### src/rtl/cpu_types_pkg.sv
// Shared CPU types: register index width and the pipeline controller states.
package cpu_types_pkg;

  typedef logic [4:0] regbits_t;

  typedef enum logic [1:0] {
    RUN      = 2'd0,
    MEM_WAIT = 2'd1,
    DRAIN    = 2'd2,
    HALTED   = 2'd3
  } pipe_state_t;

endpackage

### src/rtl/hazard_detect.sv
// Load-use hazard detection: a load in EX whose destination feeds an ID source.
// Register 0 is hard-wired to zero, so a load targeting it never creates a hazard.
module hazard_detect
  import cpu_types_pkg::*;
(
  input  logic     ex_dREN,
  input  regbits_t ex_wsel,
  input  regbits_t id_rs,
  input  regbits_t id_rt,
  output logic     luse
);

  // Destination/source compare for the load in EX
  always_comb begin
    luse = ex_dREN & (ex_wsel != '0) & ((ex_wsel == id_rs) | (ex_wsel == id_rt));
  end

endmodule

### src/rtl/pipeline_ctrl.sv
// Pipeline stall/flush controller for the 5-stage CPU.
// Optional build macro PIPE_PERF_EN adds stall_cnt / flush_cnt performance counters.
//
// state    | meaning
// ---------+------------------------------------------------------------
// RUN      | normal issue; hazards resolved by priority each cycle
// MEM_WAIT | dcache access outstanding, whole pipe frozen until dhit
// DRAIN    | halt reached MEM; one cycle to retire it through MEM/WB
// HALTED   | everything frozen, halt flag set until reset
module pipeline_ctrl
  import cpu_types_pkg::*;
(
  input  logic        CLK,
  input  logic        nRST,
  input  logic        ihit,
  input  logic        dhit,
  input  logic        mem_dREN,
  input  logic        mem_dWEN,
  input  logic        mem_halt,
  input  logic        ex_dREN,
  input  regbits_t    ex_wsel,
  input  regbits_t    id_rs,
  input  regbits_t    id_rt,
  input  logic        id_jump,
  input  logic        mem_pcsrc,
  output logic        pc_en,
  output logic        ifid_en,
  output logic        ifid_flush,
  output logic        idex_en,
  output logic        idex_flush,
  output logic        exmem_en,
  output logic        exmem_flush,
  output logic        memwb_en,
  output logic        halt
`ifdef PIPE_PERF_EN
  ,
  output logic [31:0] stall_cnt,
  output logic [31:0] flush_cnt
`endif
);

  pipe_state_t state, nxt;
  logic luse, mem_wait, bubble_q, bubble_now, halt_q;
  logic pc_c, ifid_c, ifid_f, idex_c, idex_f, exmem_c, exmem_f, memwb_c;

  hazard_detect u_hazard (
    .ex_dREN (ex_dREN),
    .ex_wsel (ex_wsel),
    .id_rs   (id_rs),
    .id_rt   (id_rt),
    .luse    (luse)
  );

  assign mem_wait = (mem_dREN | mem_dWEN) & ~dhit;

  // Next-state and per-stage enable/flush decode in priority order
  always_comb begin
    nxt        = state;
    bubble_now = 1'b0;
    pc_c       = 1'b0;
    ifid_c     = 1'b0;
    ifid_f     = 1'b0;
    idex_c     = 1'b0;
    idex_f     = 1'b0;
    exmem_c    = 1'b0;
    exmem_f    = 1'b0;
    memwb_c    = 1'b0;
    case (state)
      HALTED: nxt = HALTED;
      DRAIN: begin
        memwb_c = 1'b1;
        nxt     = HALTED;
      end
      default: begin
        // MEM_WAIT only leaves the frozen condition on dhit, then behaves as RUN
        if (state == RUN || dhit) begin
          nxt = RUN;
          if (mem_wait) begin
            nxt = MEM_WAIT;
          end else if (mem_halt) begin
            ifid_c  = ihit;
            ifid_f  = ihit;
            idex_c  = ihit;
            idex_f  = ihit;
            exmem_c = ihit;
            exmem_f = ihit;
            memwb_c = ihit;
            nxt     = DRAIN;
          end else if (mem_pcsrc & ihit) begin
            pc_c    = 1'b1;
            ifid_c  = 1'b1;
            ifid_f  = 1'b1;
            idex_c  = 1'b1;
            idex_f  = 1'b1;
            exmem_c = 1'b1;
            exmem_f = 1'b1;
            memwb_c = 1'b1;
          end else if (luse & ihit & ~bubble_q) begin
            bubble_now = 1'b1;
            idex_c     = 1'b1;
            idex_f     = 1'b1;
            exmem_c    = 1'b1;
            memwb_c    = 1'b1;
          end else if (id_jump & ihit) begin
            pc_c    = 1'b1;
            ifid_c  = 1'b1;
            ifid_f  = 1'b1;
            idex_c  = 1'b1;
            exmem_c = 1'b1;
            memwb_c = 1'b1;
          end else begin
            pc_c    = ihit;
            ifid_c  = ihit;
            idex_c  = ihit;
            exmem_c = ihit;
            memwb_c = ihit;
          end
        end
      end
    endcase
  end

  // State, one-shot bubble flag and sticky halt flag
  always_ff @(posedge CLK or negedge nRST) begin
    if (!nRST) begin
      state    <= RUN;
      bubble_q <= 1'b0;
      halt_q   <= 1'b0;
    end else begin
      state    <= nxt;
      bubble_q <= bubble_now;
      if (nxt == HALTED) halt_q <= 1'b1;
    end
  end

  // Outputs forced low while reset is held, independent of the input pins
  always_comb begin
    pc_en       = nRST & pc_c;
    ifid_en     = nRST & ifid_c;
    ifid_flush  = nRST & ifid_f;
    idex_en     = nRST & idex_c;
    idex_flush  = nRST & idex_f;
    exmem_en    = nRST & exmem_c;
    exmem_flush = nRST & exmem_f;
    memwb_en    = nRST & memwb_c;
    halt        = halt_q;
  end

`ifdef PIPE_PERF_EN
  // Free-running, wrapping stall and flush event counters
  always_ff @(posedge CLK or negedge nRST) begin
    if (!nRST) begin
      stall_cnt <= '0;
      flush_cnt <= '0;
    end else begin
      if (!pc_en && state != HALTED) stall_cnt <= stall_cnt + 32'd1;
      if (ifid_flush | idex_flush | exmem_flush) flush_cnt <= flush_cnt + 32'd1;
    end
  end
`endif

endmodule

### config.mk
export PLATFORM = ihp-sg13g2
export DESIGN_NAME = pipeline_ctrl
export DESIGN_NICKNAME = d
export VERILOG_FILES = /design/src/rtl/cpu_types_pkg.sv /design/src/rtl/hazard_detect.sv /design/src/rtl/pipeline_ctrl.sv
export SDC_FILE = /design/constraint.sdc
export NUM_CORES = 1
export LEC_CHECK = 0
export BUFFER_PORTS_ARGS = -buffer_cell sg13g2_buf_2
export CAP_MARGIN = 20
export CORE_AREA = 25 25 88 91
export CTS_CLUSTER_SIZE = 8
export DETAILED_ROUTE_END_ITERATION = 10
export DIE_AREA = 0 0 113 116
export GPL_ROUTABILITY_DRIVEN = 0
export PLACE_DENSITY_LB_ADDON = 0.05
export SLEW_MARGIN = 20
export SYNTH_ARGS = -nofsm -noshare
export SYNTH_HDL_FRONTEND = slang
export SYNTH_SLANG_ARGS = --single-unit
### constraint.sdc
create_clock -name CLK -period 3.1 [get_ports CLK]
set_clock_uncertainty 0.2 [all_clocks]
set_input_delay 0.31 -clock CLK [delete_from_list [all_inputs] [get_ports CLK]]
set_output_delay 0.31 -clock CLK [all_outputs]
set_load 0.02 [all_outputs]
### ihp-sg13g2_excerpts/config.mk
# Some lines of ihp-sg13g2/config.mk
# The design's config.mk overrides what is set with ?=.
export DONT_USE_CELLS += \
sg13g2_lgcp_1 \
sg13g2_sighold \
sg13g2_slgcp_1 \
sg13g2_dfrbp_2
export CORE_MARGIN ?= 17.5
export PLACE_DENSITY ?= 0.65
export MIN_ROUTING_LAYER    ?= Metal2
export MAX_ROUTING_LAYER    ?= Metal5
### ihp-sg13g2_excerpts/tech.lef
# Some lines of ihp-sg13g2/lef/sg13g2_tech.lef
LAYER Metal1
  TYPE ROUTING ;
  DIRECTION HORIZONTAL ;
  PITCH 0.42 ;
  WIDTH 0.16 ;
END Metal1
LAYER Metal2
  TYPE ROUTING ;
  DIRECTION VERTICAL ;
  PITCH 0.48 ;
  WIDTH 0.20 ;
END Metal2
LAYER Metal3
  TYPE ROUTING ;
  DIRECTION HORIZONTAL ;
  PITCH 0.42 ;
  WIDTH 0.20 ;
END Metal3
LAYER Metal4
  TYPE ROUTING ;
  DIRECTION VERTICAL ;
  PITCH 0.48 ;
  WIDTH 0.20 ;
END Metal4
LAYER Metal5
  TYPE ROUTING ;
  DIRECTION HORIZONTAL ;
  PITCH 0.42 ;
  WIDTH 0.20 ;
END Metal5
# Some lines of ihp-sg13g2/lef/sg13g2_stdcell.lef
SITE CoreSite
  CLASS CORE ;
  SIZE 0.48 BY 3.78 ;
END CoreSite
### ihp-sg13g2_excerpts/setRC.tcl
# Some lines of ihp-sg13g2/setRC.tcl
# Resistance in kohm and capacitance in pF, per um of wire. Final timing uses extracted values instead.
set_layer_rc -layer Metal2 -resistance 2.53519E-03 -capacitance 1.69121E-04
set_layer_rc -layer Metal3 -resistance 1.54329E-03 -capacitance 1.82832E-04
set_layer_rc -layer Metal4 -resistance 6.31424E-04 -capacitance 1.66454E-04
set_layer_rc -layer Metal5 -resistance 6.84051E-04 -capacitance 8.57431E-05
set_wire_rc -signal -resistance 2.07259E-03 -capacitance 1.73072E-04
set_wire_rc -clock -resistance 2.48603E-03 -capacitance 1.44812E-04
### ihp-sg13g2_excerpts/cells.lib
/* Excerpt of the cell library that the flow read, with its values unchanged. It holds, for a
   selection of cell families, the type with the most total area after synthesis (run 1). Some cells
   of the worst setup path after layout (run 1) are included. Delay tables are given for some arcs
   of that path, cut to the rows and columns near its slews and loads. Where several tables fit an
   arc's edges, the slowest sets its delay; tables that set no delay on this path are left out.
   Further tables are examples, with their first few index points only. Everything else is left out.
   */
/* ihp-sg13g2/lib/sg13g2_stdcell_typ_1p20V_25C.lib */
library (sg13g2_stdcell_typ_1p20V_25C) {
  delay_model : table_lookup;
  capacitive_load_unit (1,pf);
  leakage_power_unit : "1pW";
  time_unit : "1ns";
  voltage_unit : "1V";
  input_threshold_pct_fall : 50;
  input_threshold_pct_rise : 50;
  nom_temperature : 25;
  nom_voltage : 1.2;
  output_threshold_pct_fall : 50;
  output_threshold_pct_rise : 50;
  slew_lower_threshold_pct_fall : 20;
  slew_lower_threshold_pct_rise : 20;
  slew_upper_threshold_pct_fall : 80;
  slew_upper_threshold_pct_rise : 80;
  operating_conditions (sg13g2_stdcell_typ_1p20V_25C) {
    process : 1;
    temperature : 25;
    voltage : 1.2;
  }
  power_lut_template (POWER_7x7ds1) {
    variable_1 : input_transition_time;
    variable_2 : total_output_net_capacitance;
  }
  lu_table_template (TIMING_DELAY_7x7ds1) {
    variable_1 : input_net_transition;
    variable_2 : total_output_net_capacitance;
  }
  power_lut_template (passive_POWER_7x1ds1) {
    variable_1 : input_transition_time;
  }
  cell (sg13g2_a22oi_1) {
    area : 10.8486;
    pin (Y) {
      direction : "output";
      function : "!((A1*A2)+(B1*B2))";
      max_capacitance : 0.3;
      timing () {
        related_pin : "A1";
        timing_sense : negative_unate;
        timing_type : combinational;
        when : "(A2 * B1)";
        cell_fall (TIMING_DELAY_7x7ds1) {
          index_1 ("0.0966, 0.174, 0.3294");
          index_2 ("0.001, 0.0234, 0.039");
          values ( \
            "0.0760862, 0.181709, 0.246306", \
            "0.0964667, 0.219119, 0.286968", \
            "0.125164, 0.278817, 0.357611" \
          );
        }
      }
    }
    pin (A1) {
      direction : "input";
      capacitance : 0.00310361;
    }
    pin (A2) {
      direction : "input";
      capacitance : 0.00309569;
    }
    pin (B1) {
      direction : "input";
      capacitance : 0.00303787;
    }
    pin (B2) {
      direction : "input";
      capacitance : 0.00301539;
    }
  }
  cell (sg13g2_buf_2) {
    area : 9.072;
    pin (X) {
      direction : "output";
      function : "A";
      max_capacitance : 0.6;
      timing () {
        related_pin : "A";
        timing_sense : positive_unate;
        timing_type : combinational;
        cell_rise (TIMING_DELAY_7x7ds1) {
          index_1 ("0.0186, 0.0966");
          index_2 ("0.001, 0.0468, 0.078");
          values ( \
            "0.0560683, 0.126202, 0.169967", \
            "0.0935084, 0.164723, 0.20844" \
          );
        }
      }
    }
    pin (A) {
      direction : "input";
      capacitance : 0.00261926;
    }
  }
  cell (sg13g2_dfrbpq_1) {
    area : 48.9888;
    cell_leakage_power : 510.516;
    pin (Q) {
      direction : "output";
      function : "IQ";
      max_capacitance : 0.3;
    }
    pin (CLK) {
      direction : "input";
      capacitance : 0.00276968;
      internal_power () {
        rise_power (passive_POWER_7x1ds1) {
          index_1 ("0.0186, 0.0966");
          values ( \
            "0.0110468, 0.0106605" \
          );
        }
      }
    }
    pin (D) {
      direction : "input";
      capacitance : 0.00141962;
    }
    pin (RESET_B) {
      direction : "input";
      capacitance : 0.00508666;
    }
    ff (IQ,IQN) {
      clear : "RESET_B'";
      clocked_on : "CLK";
      next_state : "D";
    }
  }
  cell (sg13g2_nor3_1) {
    area : 9.072;
    cell_leakage_power : 95.0841;
    pin (Y) {
      direction : "output";
      function : "!(A+B+C)";
      max_capacitance : 0.3;
      timing () {
        related_pin : "A";
        timing_sense : negative_unate;
        timing_type : combinational;
        cell_rise (TIMING_DELAY_7x7ds1) {
          index_1 ("0.0186, 0.0966, 0.174");
          index_2 ("0.001, 0.0234, 0.039");
          values ( \
            "0.0767666, 0.275602, 0.412142", \
            "0.10234, 0.302984, 0.439952", \
            "0.117871, 0.324683, 0.461865" \
          );
        }
      }
    }
    pin (A) {
      direction : "input";
      capacitance : 0.00301098;
    }
    pin (B) {
      direction : "input";
      capacitance : 0.00302226;
    }
    pin (C) {
      direction : "input";
      capacitance : 0.00289876;
    }
  }
  cell (sg13g2_nor4_2) {
    area : 21.7728;
    pin (Y) {
      direction : "output";
      function : "!(A+B+C+D)";
      max_capacitance : 0.6;
      timing () {
        related_pin : "C";
        timing_sense : negative_unate;
        timing_type : combinational;
        cell_rise (TIMING_DELAY_7x7ds1) {
          index_1 ("0.0966, 0.174");
          index_2 ("0.001, 0.0468");
          values ( \
            "0.115165, 0.392629", \
            "0.13108, 0.416917" \
          );
        }
      }
    }
    pin (A) {
      direction : "input";
      capacitance : 0.00575888;
    }
    pin (B) {
      direction : "input";
      capacitance : 0.00571716;
    }
    pin (C) {
      direction : "input";
      capacitance : 0.00567206;
    }
    pin (D) {
      direction : "input";
      capacitance : 0.00553397;
    }
  }
  cell (sg13g2_xor2_1) {
    area : 14.5152;
    cell_leakage_power : 184.817;
    pin (X) {
      direction : "output";
      function : "(A^B)";
      max_capacitance : 0.3;
      timing () {
        related_pin : "A";
        timing_sense : positive_unate;
        timing_type : combinational;
        when : "!B";
        cell_fall (TIMING_DELAY_7x7ds1) {
          index_1 ("0.0186, 0.0966");
          index_2 ("0.001, 0.0234");
          values ( \
            "0.0876569, 0.14919", \
            "0.116582, 0.179129" \
          );
        }
      }
      internal_power () {
        related_pin : "B";
        rise_power (POWER_7x7ds1) {
          index_1 ("0.0186, 0.0966");
          index_2 ("0.001, 0.0234");
          values ( \
            "0.00742155, 0.00698425", \
            "0.00669373, 0.00663575" \
          );
        }
      }
    }
    pin (A) {
      direction : "input";
      capacitance : 0.00574527;
    }
    pin (B) {
      direction : "input";
      capacitance : 0.00513561;
    }
  }
}
=== Word level (Yosys, flattened, before mapping) ===
Index checks and enable logic that the tools add are counted.

* Bitwise operators: 18
* Equality and inequality tests: 5
* Mux-type cells: 45
* Reductions and logical operators: 4

{| class="wikitable"
|+ Operators with widths
! kind !! number
|-
| $mux 1 || 40
|-
| $and 1x1->1 || 14
|-
| $eq 5x5->1 || 2
|-
| $mux 2 || 4
|-
| $eq 2x2->1 const B || 3
|-
| $reduce_bool 5->1 || 1
|-
| $logic_not 2->1 || 1
|-
| $not 1->1 || 2
|-
| $or 1x1->1 || 2
|-
| $pmux 1 s2 || 1
|-
| $reduce_or 2->1 || 1
|-
| $logic_or 1x1->1 || 1
|}

* Register bits after elaboration: 4
* Output and inout bits: 9
* Bits of input ports: 25
* Logic and storage cells: 75

=== Logic depth before layout (Yosys ltp) ===
Gate-level depths: netlist (run 1).

* Word-level depth: 12
* Mapped depth: 6
* Mapped depth without buffers: 5

=== Modules after synthesis ===
A second synthesis (run 1) with hierarchy kept.

* Cells, all modules: 51
* Area, all modules: 682.2 um^2

{| class="wikitable"
|+ Modules (own cells, without submodules)
! module !! times used !! seq. area each (um^2) !! area an instance (um^2) !! cells an instance
|-
| pipeline_ctrl || 1 || 196.0 || 453.6 || 34
|-
| hazard_detect || 1 || 0.0 || 228.6 || 17
|}

=== Least setup slack after synthesis (run 1) ===
OpenSTA, ideal clock, no wires.

* Path kind: input to output
* Start: input port ex_wsel[2]
* End: output port idex_flush
* Setup slack: 1.623 ns
* Required time: 2.590 ns
* Path buffers: 0
* Stages on the path: 5
* Data arrival time: 0.967 ns
* Cells stage by stage: xor2_1 -> nor3_1 -> a22oi_1 -> nor4_2 -> a21o_1

* Longest elaborated chain between the ends: 12
* Elaborated cells on any way between the ends: 15
* Those cells by class: eq/ne: 2; mux: 6; bitwise: 6; reduce/logical: 1

{| class="wikitable"
|+ RTL lines
! item !! RTL line !! RTL
|-
| from (decl) || pipeline_ctrl.sv:21 || <nowiki>input regbits_t ex_wsel,</nowiki>
|-
| $eq 5x5->1 or $reduce_bool 5->1 (tied branches) || hazard_detect.sv:15 || <nowiki>luse = ex_dREN & (ex_wsel != '0) & ((ex_wsel == id_rs) | (ex_wsel == id_rt));</nowiki>
|-
| $or 1x1->1 or $and 1x1->1 (tied branches) || hazard_detect.sv:15 ||
|-
| $and 1x1->1 (*) || hazard_detect.sv:15 ||
|-
| $and 1x1->1 (*) (2 in series) || pipeline_ctrl.sv:98 || <nowiki>end else if (luse & ihit & ~bubble_q) begin</nowiki>
|-
| $mux 1 (*) || pipeline_ctrl.sv:98 ||
|-
| $mux 1 (*) || pipeline_ctrl.sv:89 || <nowiki>end else if (mem_pcsrc & ihit) begin</nowiki>
|-
| $mux 1 (*) || pipeline_ctrl.sv:80 || <nowiki>end else if (mem_halt) begin</nowiki>
|-
| $mux 1 (*) || pipeline_ctrl.sv:78 || <nowiki>if (mem_wait) begin</nowiki>
|-
| $mux 1 (*) || pipeline_ctrl.sv:76 || <nowiki>if (state == RUN || dhit) begin</nowiki>
|-
| $mux 1 (*) || pipeline_ctrl.sv:68 || <nowiki>case (state)</nowiki>
|-
| $and 1x1->1 (*) || pipeline_ctrl.sv:142 || <nowiki>idex_flush = nRST & idex_f;</nowiki>
|-
| to (decl) || pipeline_ctrl.sv:30 || <nowiki>output logic idex_flush,</nowiki>
|}

Mark *: on every way between the ends. The rest lies on a longest branch, timed or not.

=== Worst setup path in the final report (run 1) ===
Same ends and word-level chain as after synthesis.

=== Use of the excerpt's cells after synthesis (run 1) ===
{| class="wikitable"
|+ Instances and area
! library cell !! number !! area (um^2)
|-
| dfrbpq_1 || 4 || 196.0
|-
| xor2_1 || 10 || 145.2
|-
| nor3_1 || 4 || 36.3
|-
| nor4_2 || 1 || 21.8
|-
| a22oi_1 || 1 || 10.8
|-
| buf_2 || 1 || 9.1
|-
| other types (14) || 27 || 234.1
|-
| all cells || 48 || 653.1
|}

=== Worst setup path after layout (run 1), arc by arc ===
Extracted parasitics: loads include the wires, and delays are computed at the effective capacitance, not at the whole load.

* Path kind: input to output
* Arrival at the input port: 0.3100 ns

{| class="wikitable"
|+ Arcs
! library cell !! timing arc !! edges !! input wire delay (ns) !! input transition (ns) !! output load (pF) !! arc delay (ns) !! output arrival (ns)
|-
| buf_2 || A to X || fall to fall || 0.0000 || 0.0001 || 0.0187 || 0.0759 || 0.3860
|-
| xor2_1 || A to X || fall to fall || 0.0002 || 0.0398 || 0.0046 || 0.1054 || 0.4916
|-
| nor3_1 || A to Y || fall to rise || 0.0000 || 0.0490 || 0.0060 || 0.1317 || 0.6233
|-
| a22oi_1 || A1 to Y || rise to fall || 0.0000 || 0.1135 || 0.0204 || 0.1749 || 0.7982
|-
| nor4_2 || C to Y || fall to rise || 0.0003 || 0.1470 || 0.0074 || 0.1653 || 0.9638
|-
| a21o_1 || A2 to X || rise to rise || 0.0000 || 0.1488 || 0.0031 || 0.1411 || 1.1049
|-
| buf_2 || A to X || rise to rise || 0.0000 || 0.0305 || 0.0233 || 0.0958 || 1.2007
|}

* Data arrival time: 1.2010 ns
* Required time: 2.5900 ns
* Setup slack: 1.3890 ns

==> results.md, run 1 <==
## Outcome
* **outcome** finished, final reports clean

## Global route
* **grt ovf** 0
* **overall routing resource usage** 2.51%
* **global-route wire length before repair** 3.43 mm
* **largest net degree at the start of global routing** 8
* **antenna violations before repair** 0
* **number of global-route vias before repair** 464

## Critical path
* **largest stage delay on the critical path** 0.17 ns
* **reg-to-reg slack, setup** 2.07 ns
* **reg-to-reg critical path startpoint** bubble_q
* **CP Data Required Time** 2.59 ns
* **stages on the worst setup path** 7
* **Critical-path top delay cell** a22oi_1
* **nature of the critical path startpoint** input pin
* **arrival time of data at the critical path endpoint** 1.20 ns
* **cell-by-cell trace of the critical path** buf_2 -> xor2_1 -> nor3_1 -> a22oi_1 -> nor4_2 -> a21o_1 -> buf_2
* **critical path type** input pin to output port
* **kind of capture point of the worst setup path** output port
* **Worst setup startpoint** ex_wsel[2]
* **largest fanout on the critical path** 4
* **Worst Reg2Reg Path Length in Cells** 4
* **Most common cell on crit path** buf_2
* **critical path's top delay family** compound AO/OA/AOI/OAI gates
* **end of the worst register-to-register path** bubble_q
* **end of the critical path** idex_flush
* **Buf/Inv on CP** 2

## Hold path
* **type of the most critical hold path** flop to flop
* **source of the worst hold timing path** halt

## Floorplanning
* **Top Ports** 34
* **number of placement rows** 17
* **initial core utilization** 16.3%
* **Die Ht** 116 um
* **count of inserted tapcells** 0
* **Placeable Area** 4010 sq um
* **horizontal extent of the die** 113 um
* **area enclosed by the die boundary** 13,100 sq um

## Logic synthesis
* **synthesized area per cell** 13.6 sq um
* **most frequent cell after synthesis** xor2_1
* **Yosys cell types** 20
* **top flip-flop cell by instance count after synthesis** dfrbpq_1
* **Cell Area, Synth** 653 sq um
* **number of synthesized register bits** 4
* **number of warnings issued by yosys** 1
* **sequential element share of the synthesized area** 30.0%
* **leading area contributor after synthesis** dfrbpq_1
* **share of the synthesized area in the top cell type** 30.0%
* **most area-consuming cells after synthesis** dfrbpq_1 30%, xor2_1 22%, nor3_1 5.6%, o21ai_1 5.6%, nand2_1 4.4%
* **net count after synthesis** 73
* **number of instances in the synthesized netlist** 48

## STA
* **number of setup violations in the final report** 0
* **final worst path period share** 55.2%
* **pins over their fanout limit** 0
* **Final Hold Fails** 0
* **measured slew at the worst slew-check pin** 0.248 ns
* **total count of max-transition violations in the final report** 0
* **maximum clock rate** 0.584 GHz
* **unrepaired setup endpoints after global routing** no
* **max-slew headroom at the worst pin** 90.1%
* **post-layout minimum cycle time** 1.71 ns
* **final setup TNS** 0 ns

## Power
* **Max rail drop VDD** 0.250 mV
* **power density over cell area** 126 nW/um^2
* **overall power** 0.121 mW
* **leakage component of the power** 192 nW

## CTS
* **H-Tree Level Count** 1
* **post-cts repair resize count** 0
* **maximum number of buffers from clock root to sink** 2
* **CTS root buffer** buf_2
* **Worst-path clk slew** 0.03 ns
* **CTS tree** done
* **number of clock sinks** 4
* **clock latency on the worst-skew pair** 0.13 ns
* **Hold Buf Count CTS** 0
* **setup repair bufs after CTS** 0
* **TritonCTS buffer count** 3

## Flow run
* **Max-cap violations** 0

## Drt
* **via count of the routed design** 418
* **DR pass1 iterations** 4
* **total wirelength of the detailed-routed design** 2.25 mm
* **number of design rule violations left after detail routing** 0
* **number of DRC markers after the initial detailed-route iteration** 20
* **mean routed wirelength per cell** 27.5 um
* **Metal2 Wirelength** 1.32 mm
* **via density per instance** 5.10
* **Metal3 wire length** 901 um
* **ANT nets after route** 0
* **wire length on Metal4** 36 um

## Final layout
* **area overhead of the layout relative to synthesis** 47.5%
* **Final Non-Filler Cells** 82
* **filler instances** 303
* **number of inserted diodes** 0
* **net count reported at finish** 109
* **proportion of layout cells with a drive suffix above 1** 47.6%

## Placement
* **Placed Cells incl. Taps** 79
* **Port Buffer Count** 33
* **half-perimeter wire length after detailed placement** 2.04 mm

==> flip-flops by register name (all words and copies together) (netlist names) <==
name      count
bubble_q      1
halt          1
state         2
==> metrics by stage <==
stage               util, %  hold WS [ns]  worst slack, ns  cell area (sq um)
CTS                    24.0         0.105             1.37                963
detailed placement     23.3        0.0934             1.37                936
global route           24.0         0.128             1.29                963
floorplan                 -        0.0797             1.62                653
global placement       23.3        0.0896             1.35                936
finish                 24.0         0.102             1.39                963
==> report_power, final <==
group	internal (mW)	switching, mW
combinational	0.0138	0.0112
clock	0.0189	0.0128
sequential	0.0642	0
==> final cells by class <==
| class | count | area [sq um] | share of cell area [%] |
|---|---|---|---|
| Inverter | 3 | 16.3 | 1.69 |
| Sequential cell | 4 | 196 | 20.3 |
| Multi-Input combinational cell | 39 | 425 | 44.1 |
| Clock buffer | 3 | 27.2 | 2.82 |
| Timing Repair Buffer | 33 | 299 | 31.1 |
==> per-layer routing <==
layer,up-vias,global-route usage (%),share of wire (%)
Metal3,4,3.86,40
Metal5,-,0,0
Metal2,181,6.43,58
Metal1,233,-,-
Metal4,0,0,1.6
==> layout by cell type (no fill, tap or decap), types with 2 or more instances in the layout <==
cell type / count
o21ai_1: 4
buf_2: 36
a21oi_1: 2
nor2_1: 4
inv_1: 3
xor2_1: 10
dfrbpq_1: 4
nor3_1: 4
or2_1: 2
nand2_1: 4
==> how the worst min path moves through the flow <==
stage | endpoint | cells after the start | slack (ns)
6_report | halt | 1 | 0.10
5_1_grt | halt | 1 | 0.13
4_1_cts | halt | 1 | 0.10
3_5_place_dp | halt | 1 | 0.09
3_3_place_gp | halt | 1 | 0.09
2_1_floorplan | state[1] | 2 | 0.08
==> kinds of logic after synthesis <==
family                    synth area share (%)
DFF                                       30.0
AOI/OAI and AO/OA                         11.9
xor gates and xnor gates                  22.2
buffers and inverters                     5.00
and+or+nand+nor                           30.8
Power figures use the tool's default switching activity.
==> run 2, diff against run 1 <==
==> constraint.sdc (replaced) <==
create_clock -name CLK -period 1.39 [get_ports CLK]
set_clock_uncertainty 0.2 [all_clocks]
set_input_delay 0.139 -clock CLK [delete_from_list [all_inputs] [get_ports CLK]]
set_output_delay 0.139 -clock CLK [all_outputs]
set_load 0.02 [all_outputs]
==> results.md, run 2 (synthesis gave the netlist of run 1 again) <==
## Floorplanning
* **initial core utilization** 16.3%
* **count of inserted tapcells** 0
* **horizontal extent of the die** 113 um
* **Top Ports** 34
* **area enclosed by the die boundary** 13,100 sq um
* **Die Ht** 116 um
* **Placeable Area** 4010 sq um
* **number of placement rows** 17

## Hold path
* **type of the most critical hold path** input pin to flop
* **source of the worst hold timing path** dhit
* **sink of the worst hold path** state[0]
* **Worst Hold Depth** 2

## STA
* **measured slew at the worst slew-check pin** 0.231 ns
* **number of setup violations in the final report** 0
* **total count of max-transition violations in the final report** 0
* **post-layout minimum cycle time** 1.32 ns
* **max-slew headroom at the worst pin** 90.8%
* **unrepaired setup endpoints after global routing** yes
* **maximum clock rate** 0.758 GHz
* **pins over their fanout limit** 0
* **final worst path period share** 94.9%
* **Final Hold Fails** 0
* **Hold WS** 0.00868 ns

## Final layout
* **most common cell after layout, fill and taps aside** buf_2
* **number of flip-flops under the largest register name** 2
* **number of inserted diodes** 0
* **area overhead of the layout relative to synthesis** 57.2%
* **cell area after layout** 1030 sq um
* **register with the highest flop count** state
* **highest-count cells in the layout ignoring fill and taps** 36 x buf_2, 10 x xor2_1
* **proportion of layout cells with a drive suffix above 1** 49.4%
* **Final Non-Filler Cells** 87
* **net count reported at finish** 114

## Global route
* **global-route wire length before repair** 3.33 mm
* **overall routing resource usage** 2.47%
* **antenna violations before repair** 0
* **largest net degree at the start of global routing** 8
* **number of global-route vias before repair** 446
* **grt ovf** 0

## Critical path
* **cell-by-cell trace of the critical path** buf_2 -> xor2_1 -> nor3_2 -> a22oi_1 -> nor4_2 -> a21o_1 -> buf_8
* **Critical-path top delay cell** nor4_2
* **reg-to-reg slack, setup** 0.39 ns
* **reg-to-reg critical path startpoint** state[0]
* **largest fanout on the critical path** 3
* **arrival time of data at the critical path endpoint** 0.98 ns
* **largest stage delay on the critical path** 0.18 ns
* **Worst Reg2Reg Path Length in Cells** 4
* **CP Data Required Time** 1.05 ns
* **end of the worst register-to-register path** bubble_q
* **critical path type** input pin to output port
* **nature of the critical path startpoint** input pin
* **kind of capture point of the worst setup path** output port

## CTS
* **clock latency on the worst-skew pair** 0.13 ns
* **CTS root buffer** buf_2
* **maximum number of buffers from clock root to sink** 2
* **H-Tree Level Count** 1
* **CTS tree** done
* **Hold Buf Count CTS** 0
* **Worst-path clk slew** 0.03 ns
* **number of clock sinks** 4
* **TritonCTS buffer count** 3

## Power
* **Max rail drop VDD** 1.68 mV
* **leakage component of the power** 187 nW
* **power density over cell area** 265 nW/um^2

## Drt
* **via count of the routed design** 423
* **mean routed wirelength per cell** 26.2 um
* **wire length on Metal4** 2 um
* **total wirelength of the detailed-routed design** 2.28 mm
* **number of DRC markers after the initial detailed-route iteration** 7
* **Metal3 wire length** 915 um
* **number of design rule violations left after detail routing** 0
* **ANT nets after route** 0
* **Metal2 Wirelength** 1.36 mm
* **via density per instance** 4.86
* **DR pass1 iterations** 4

## Placement
* **half-perimeter wire length after detailed placement** 2.03 mm
* **placed instance area** 936 sq um
* **Placed Cells incl. Taps** 79
* **Port Buffer Count** 33

## Flow run
* **Max-cap violations** 0

## Outcome
* **outcome** finished, final reports clean

run 2: cell types whose count changed in the layout (fill, tap and decap cells not counted), sizes merged:
cell	before	now
buf	36	41
run 2: area by class of cell:
cell class / instances / area (sq um)
clock buffer: 3 / 27.2
fill: 309 / 2980
inverter: 3 / 16.3
multi-input combinational: 39 / 434
sequential: 4 / 198
timing repair buffer: 38 / 352
run 2: how the worst max path moves through the flow:
stage | endpoint | slack, ns | start | cells after the start
finish | idex_flush | 0.07 | ex_wsel[3] | 7
global route | memwb_en | -0.02 | state[0] | 6
detailed placement | idex_flush | 0.0008 | ex_wsel[2] | 7
floorplan | idex_flush | 0.21 | state[0] | 6
CTS | idex_flush | 0.0003 | ex_wsel[3] | 7
global placement | idex_flush | -0.01 | ex_wsel[2] | 7
run 2: timing repair:
| action | CTS | global route |
|---|---|---|
| setup buffers | 0 | 5 |
| setup endpoints to repair | 1 | 5 |
| pin swaps | 1 | 7 |
| resized for setup | 0 | 5 |
| hold endpoints to repair | 0 | 0 |
run 2: routing by layer:
layer / up-vias / track usage, % / part of all wire [%]
Metal4: 2 / 0 / 0.088
Metal5: - / 0 / 0.26
Metal2: 175 / 6.19 / 59
Metal3: 4 / 3.89 / 40
Metal1: 242 / - / -
run 2: stage by stage:
stage	utilization [%]	setup WS, ns	total power, mW	setup TNS [ns]
finish	25.6	0.0712	0.272	0
global route	25.6	-0.0241	0.291	-0.0555
CTS	24.0	0.000307	0.273	0
detailed placement	23.3	0.000835	0.200	0
global placement	23.3	-0.0143	0.202	-0.0143
floorplan	-	0.212	0.166	0
run 2: critical path, delay by kind of cell:
kind | cells | cell delay, ns
XOR/XNOR | 1 | 0.12
AO/OA/AOI/OAI | 2 | 0.29
AND/OR/NAND/NOR | 2 | 0.28
buffers and inverters | 2 | 0.15
run 2: where the power goes:
part           total (mW)  internal [mW]  switching [mW]
Sequential          0.143          0.143               0
Combinational      0.0583         0.0321          0.0262
Clock              0.0705         0.0421          0.0283
Total               0.272          0.217          0.0545
==> run 3, diff against run 2 <==
--- a/config.mk
+++ b/config.mk
@@ -13,6 +13,7 @@
 export DIE_AREA = 0 0 113 116
 export GPL_ROUTABILITY_DRIVEN = 0
 export PLACE_DENSITY_LB_ADDON = 0.05
+export SETUP_SLACK_MARGIN = 0.4
 export SLEW_MARGIN = 20
 export SYNTH_ARGS = -nofsm -noshare
 export SYNTH_HDL_FRONTEND = slang
==> results.md, run 3 (synthesis gave the netlist of run 1 again) <==
## Hold path
* **source of the worst hold timing path** ihit
* **type of the most critical hold path** input pin to flop

## Final layout
* **sequential cell area in the final layout** 198 sq um
* **number of flip-flops under the largest register name** 2
* **proportion of layout cells with a drive suffix above 1** 54.4%
* **net count reported at finish** 117
* **multi-input gate area in the final layout** 452 sq um
* **register with the highest flop count** state
* **number of inserted diodes** 0
* **area overhead of the layout relative to synthesis** 76.4%
* **filler instances** 292
* **highest-count cells in the layout ignoring fill and taps** 32 x buf_2, 10 x xor2_1, 6 x buf_8, 5 x buf_1
* **most common cell after layout, fill and taps aside** buf_2

## Floorplanning
* **Die Ht** 116 um
* **area enclosed by the die boundary** 13,100 sq um
* **count of inserted tapcells** 0
* **horizontal extent of the die** 113 um
* **initial core utilization** 16.3%
* **Top Ports** 34
* **Placeable Area** 4010 sq um
* **number of placement rows** 17

## Power
* **Max rail drop VDD** 0.992 mV
* **proportion of total power due to net switching** 20.6%
* **power density over cell area** 247 nW/um^2
* **cell internal power dissipation** 0.226 mW
* **total net switching power** 0.0586 mW
* **overall power** 0.284 mW
* **share of power burned in registers** 50.4%
* **part of the total power dissipated in the clock network** 25.4%
* **leakage component of the power** 183 nW
* **combinational power share** 24.2%

## Critical path
* **kind of capture point of the worst setup path** output port
* **Worst setup startpoint** state[0]
* **critical path's top delay family** simple AND/OR/NAND/NOR gates
* **cell-by-cell trace of the critical path** nor3_2 -> o21ai_1 -> or2_2 -> buf_1 -> a21oi_1 -> buf_2
* **nature of the critical path startpoint** flop
* **reg-to-reg critical path startpoint** bubble_q
* **largest stage delay on the critical path** 0.19 ns
* **arrival time of data at the critical path endpoint** 0.97 ns
* **Buf/Inv on CP** 2
* **CP Data Required Time** 1.05 ns
* **largest fanout on the critical path** 6
* **Critical-path top delay cell** dfrbpq_2
* **critical path type** flop to output port

## STA
* **post-layout minimum cycle time** 1.31 ns
* **final worst path period share** 94.0%
* **max-slew headroom at the worst pin** 92.7%
* **measured slew at the worst slew-check pin** 0.183 ns
* **number of setup violations in the final report** 0
* **pins over their fanout limit** 0
* **maximum clock rate** 0.765 GHz
* **unrepaired setup endpoints after global routing** yes
* **total count of max-transition violations in the final report** 0
* **Final Hold Fails** 0
* **Hold WS** 0.00975 ns

## Drt
* **total wirelength of the detailed-routed design** 2.39 mm
* **ANT nets after route** 0
* **number of DRC markers after the initial detailed-route iteration** 23
* **DR pass1 iterations** 4
* **via count of the routed design** 437
* **via density per instance** 4.86
* **number of design rule violations left after detail routing** 0
* **mean routed wirelength per cell** 26.5 um

## Global route
* **overall routing resource usage** 2.54%
* **global-route wire length before repair** 3.39 mm
* **number of global-route vias before repair** 473
* **antenna violations before repair** 0
* **largest net degree at the start of global routing** 8
* **grt ovf** 0

## CTS
* **TritonCTS buffer count** 3
* **Worst-path clk slew** 0.03 ns
* **CTS root buffer** buf_2
* **number of clock sinks** 4
* **clock latency on the worst-skew pair** 0.14 ns
* **CTS tree** done
* **maximum number of buffers from clock root to sink** 2
* **H-Tree Level Count** 1

## Placement
* **half-perimeter wire length after detailed placement** 2.01 mm
* **Port Buffer Count** 33

## Outcome
* **outcome** finished, final reports clean

## Flow run
* **Max-cap violations** 0

run 3: repair_timing:
action | in CTS | in global routing
hold buffers | 0 | 0
resized for setup | 10 | 4
hold endpoints to repair | 0 | 0
setup endpoints to repair | 9 | 9
setup buffers | 5 | 3
pin swaps | 11 | 7
run 3: through the flow:
| step | area (sq um) | setup TNS, ns | util [%] | cells | setup WS (ns) |
|---|---|---|---|---|---|
| after floorplan | 655 | 0 | - | 48 | 0.238 |
| after global placement | 936 | 0 | 23.3 | 79 | 0.0497 |
| after detailed placement | 936 | 0 | 23.3 | 79 | 0.0335 |
| after CTS | 1110 | 0 | 27.6 | 87 | 0.0723 |
| after global routing | 1150 | -0.0425 | 28.7 | 90 | -0.0236 |
| final | 1150 | 0 | 28.7 | 90 | 0.0829 |
run 3: final cells by class:
class	count	share of cell area, %
repair buffers	41	39.5
multi-input cells	39	39.2
flip-flops and latches	4	17.2
clock buffers	3	2.36
inverters	3	1.73
run 3: path summary, 6_finish.rpt:
path	endpoint	slack, ns	cells after the start
worst max-delay path	ifid_en	0.08	6
worst min-delay path	bubble_q	0.01	3
worst max register to register	bubble_q	0.40	4
worst min register to register	halt	0.10	1
max in group asynchronous	state[1]	0.93	1
min in group asynchronous	state[0]	0.03	1
run 3: worst min-delay path, cell delays in order:
cell and delay [ns]:
buf_2 0.06, nand2_1 0.04, and2_1 0.07
run 3: metal layers:
layer | track usage [%] | vias up | routed length (um)
Metal1 | - | 249 | -
Metal5 | 0 | - | 0
Metal4 | 0 | 0 | 5
Metal2 | 6.61 | 186 | 1480
Metal3 | 3.81 | 2 | 898
run 3: power by group through the flow:
stage	Sequential (mW)	Clock [mW]	Combinational, mW
global route	0.143	0.0816	0.0743
global placement	0.144	0	0.0571
CTS	0.143	0.0746	0.0651
detailed placement	0.144	0	0.0555
finish	0.143	0.0723	0.0687
floorplan	0.144	0	0.0216
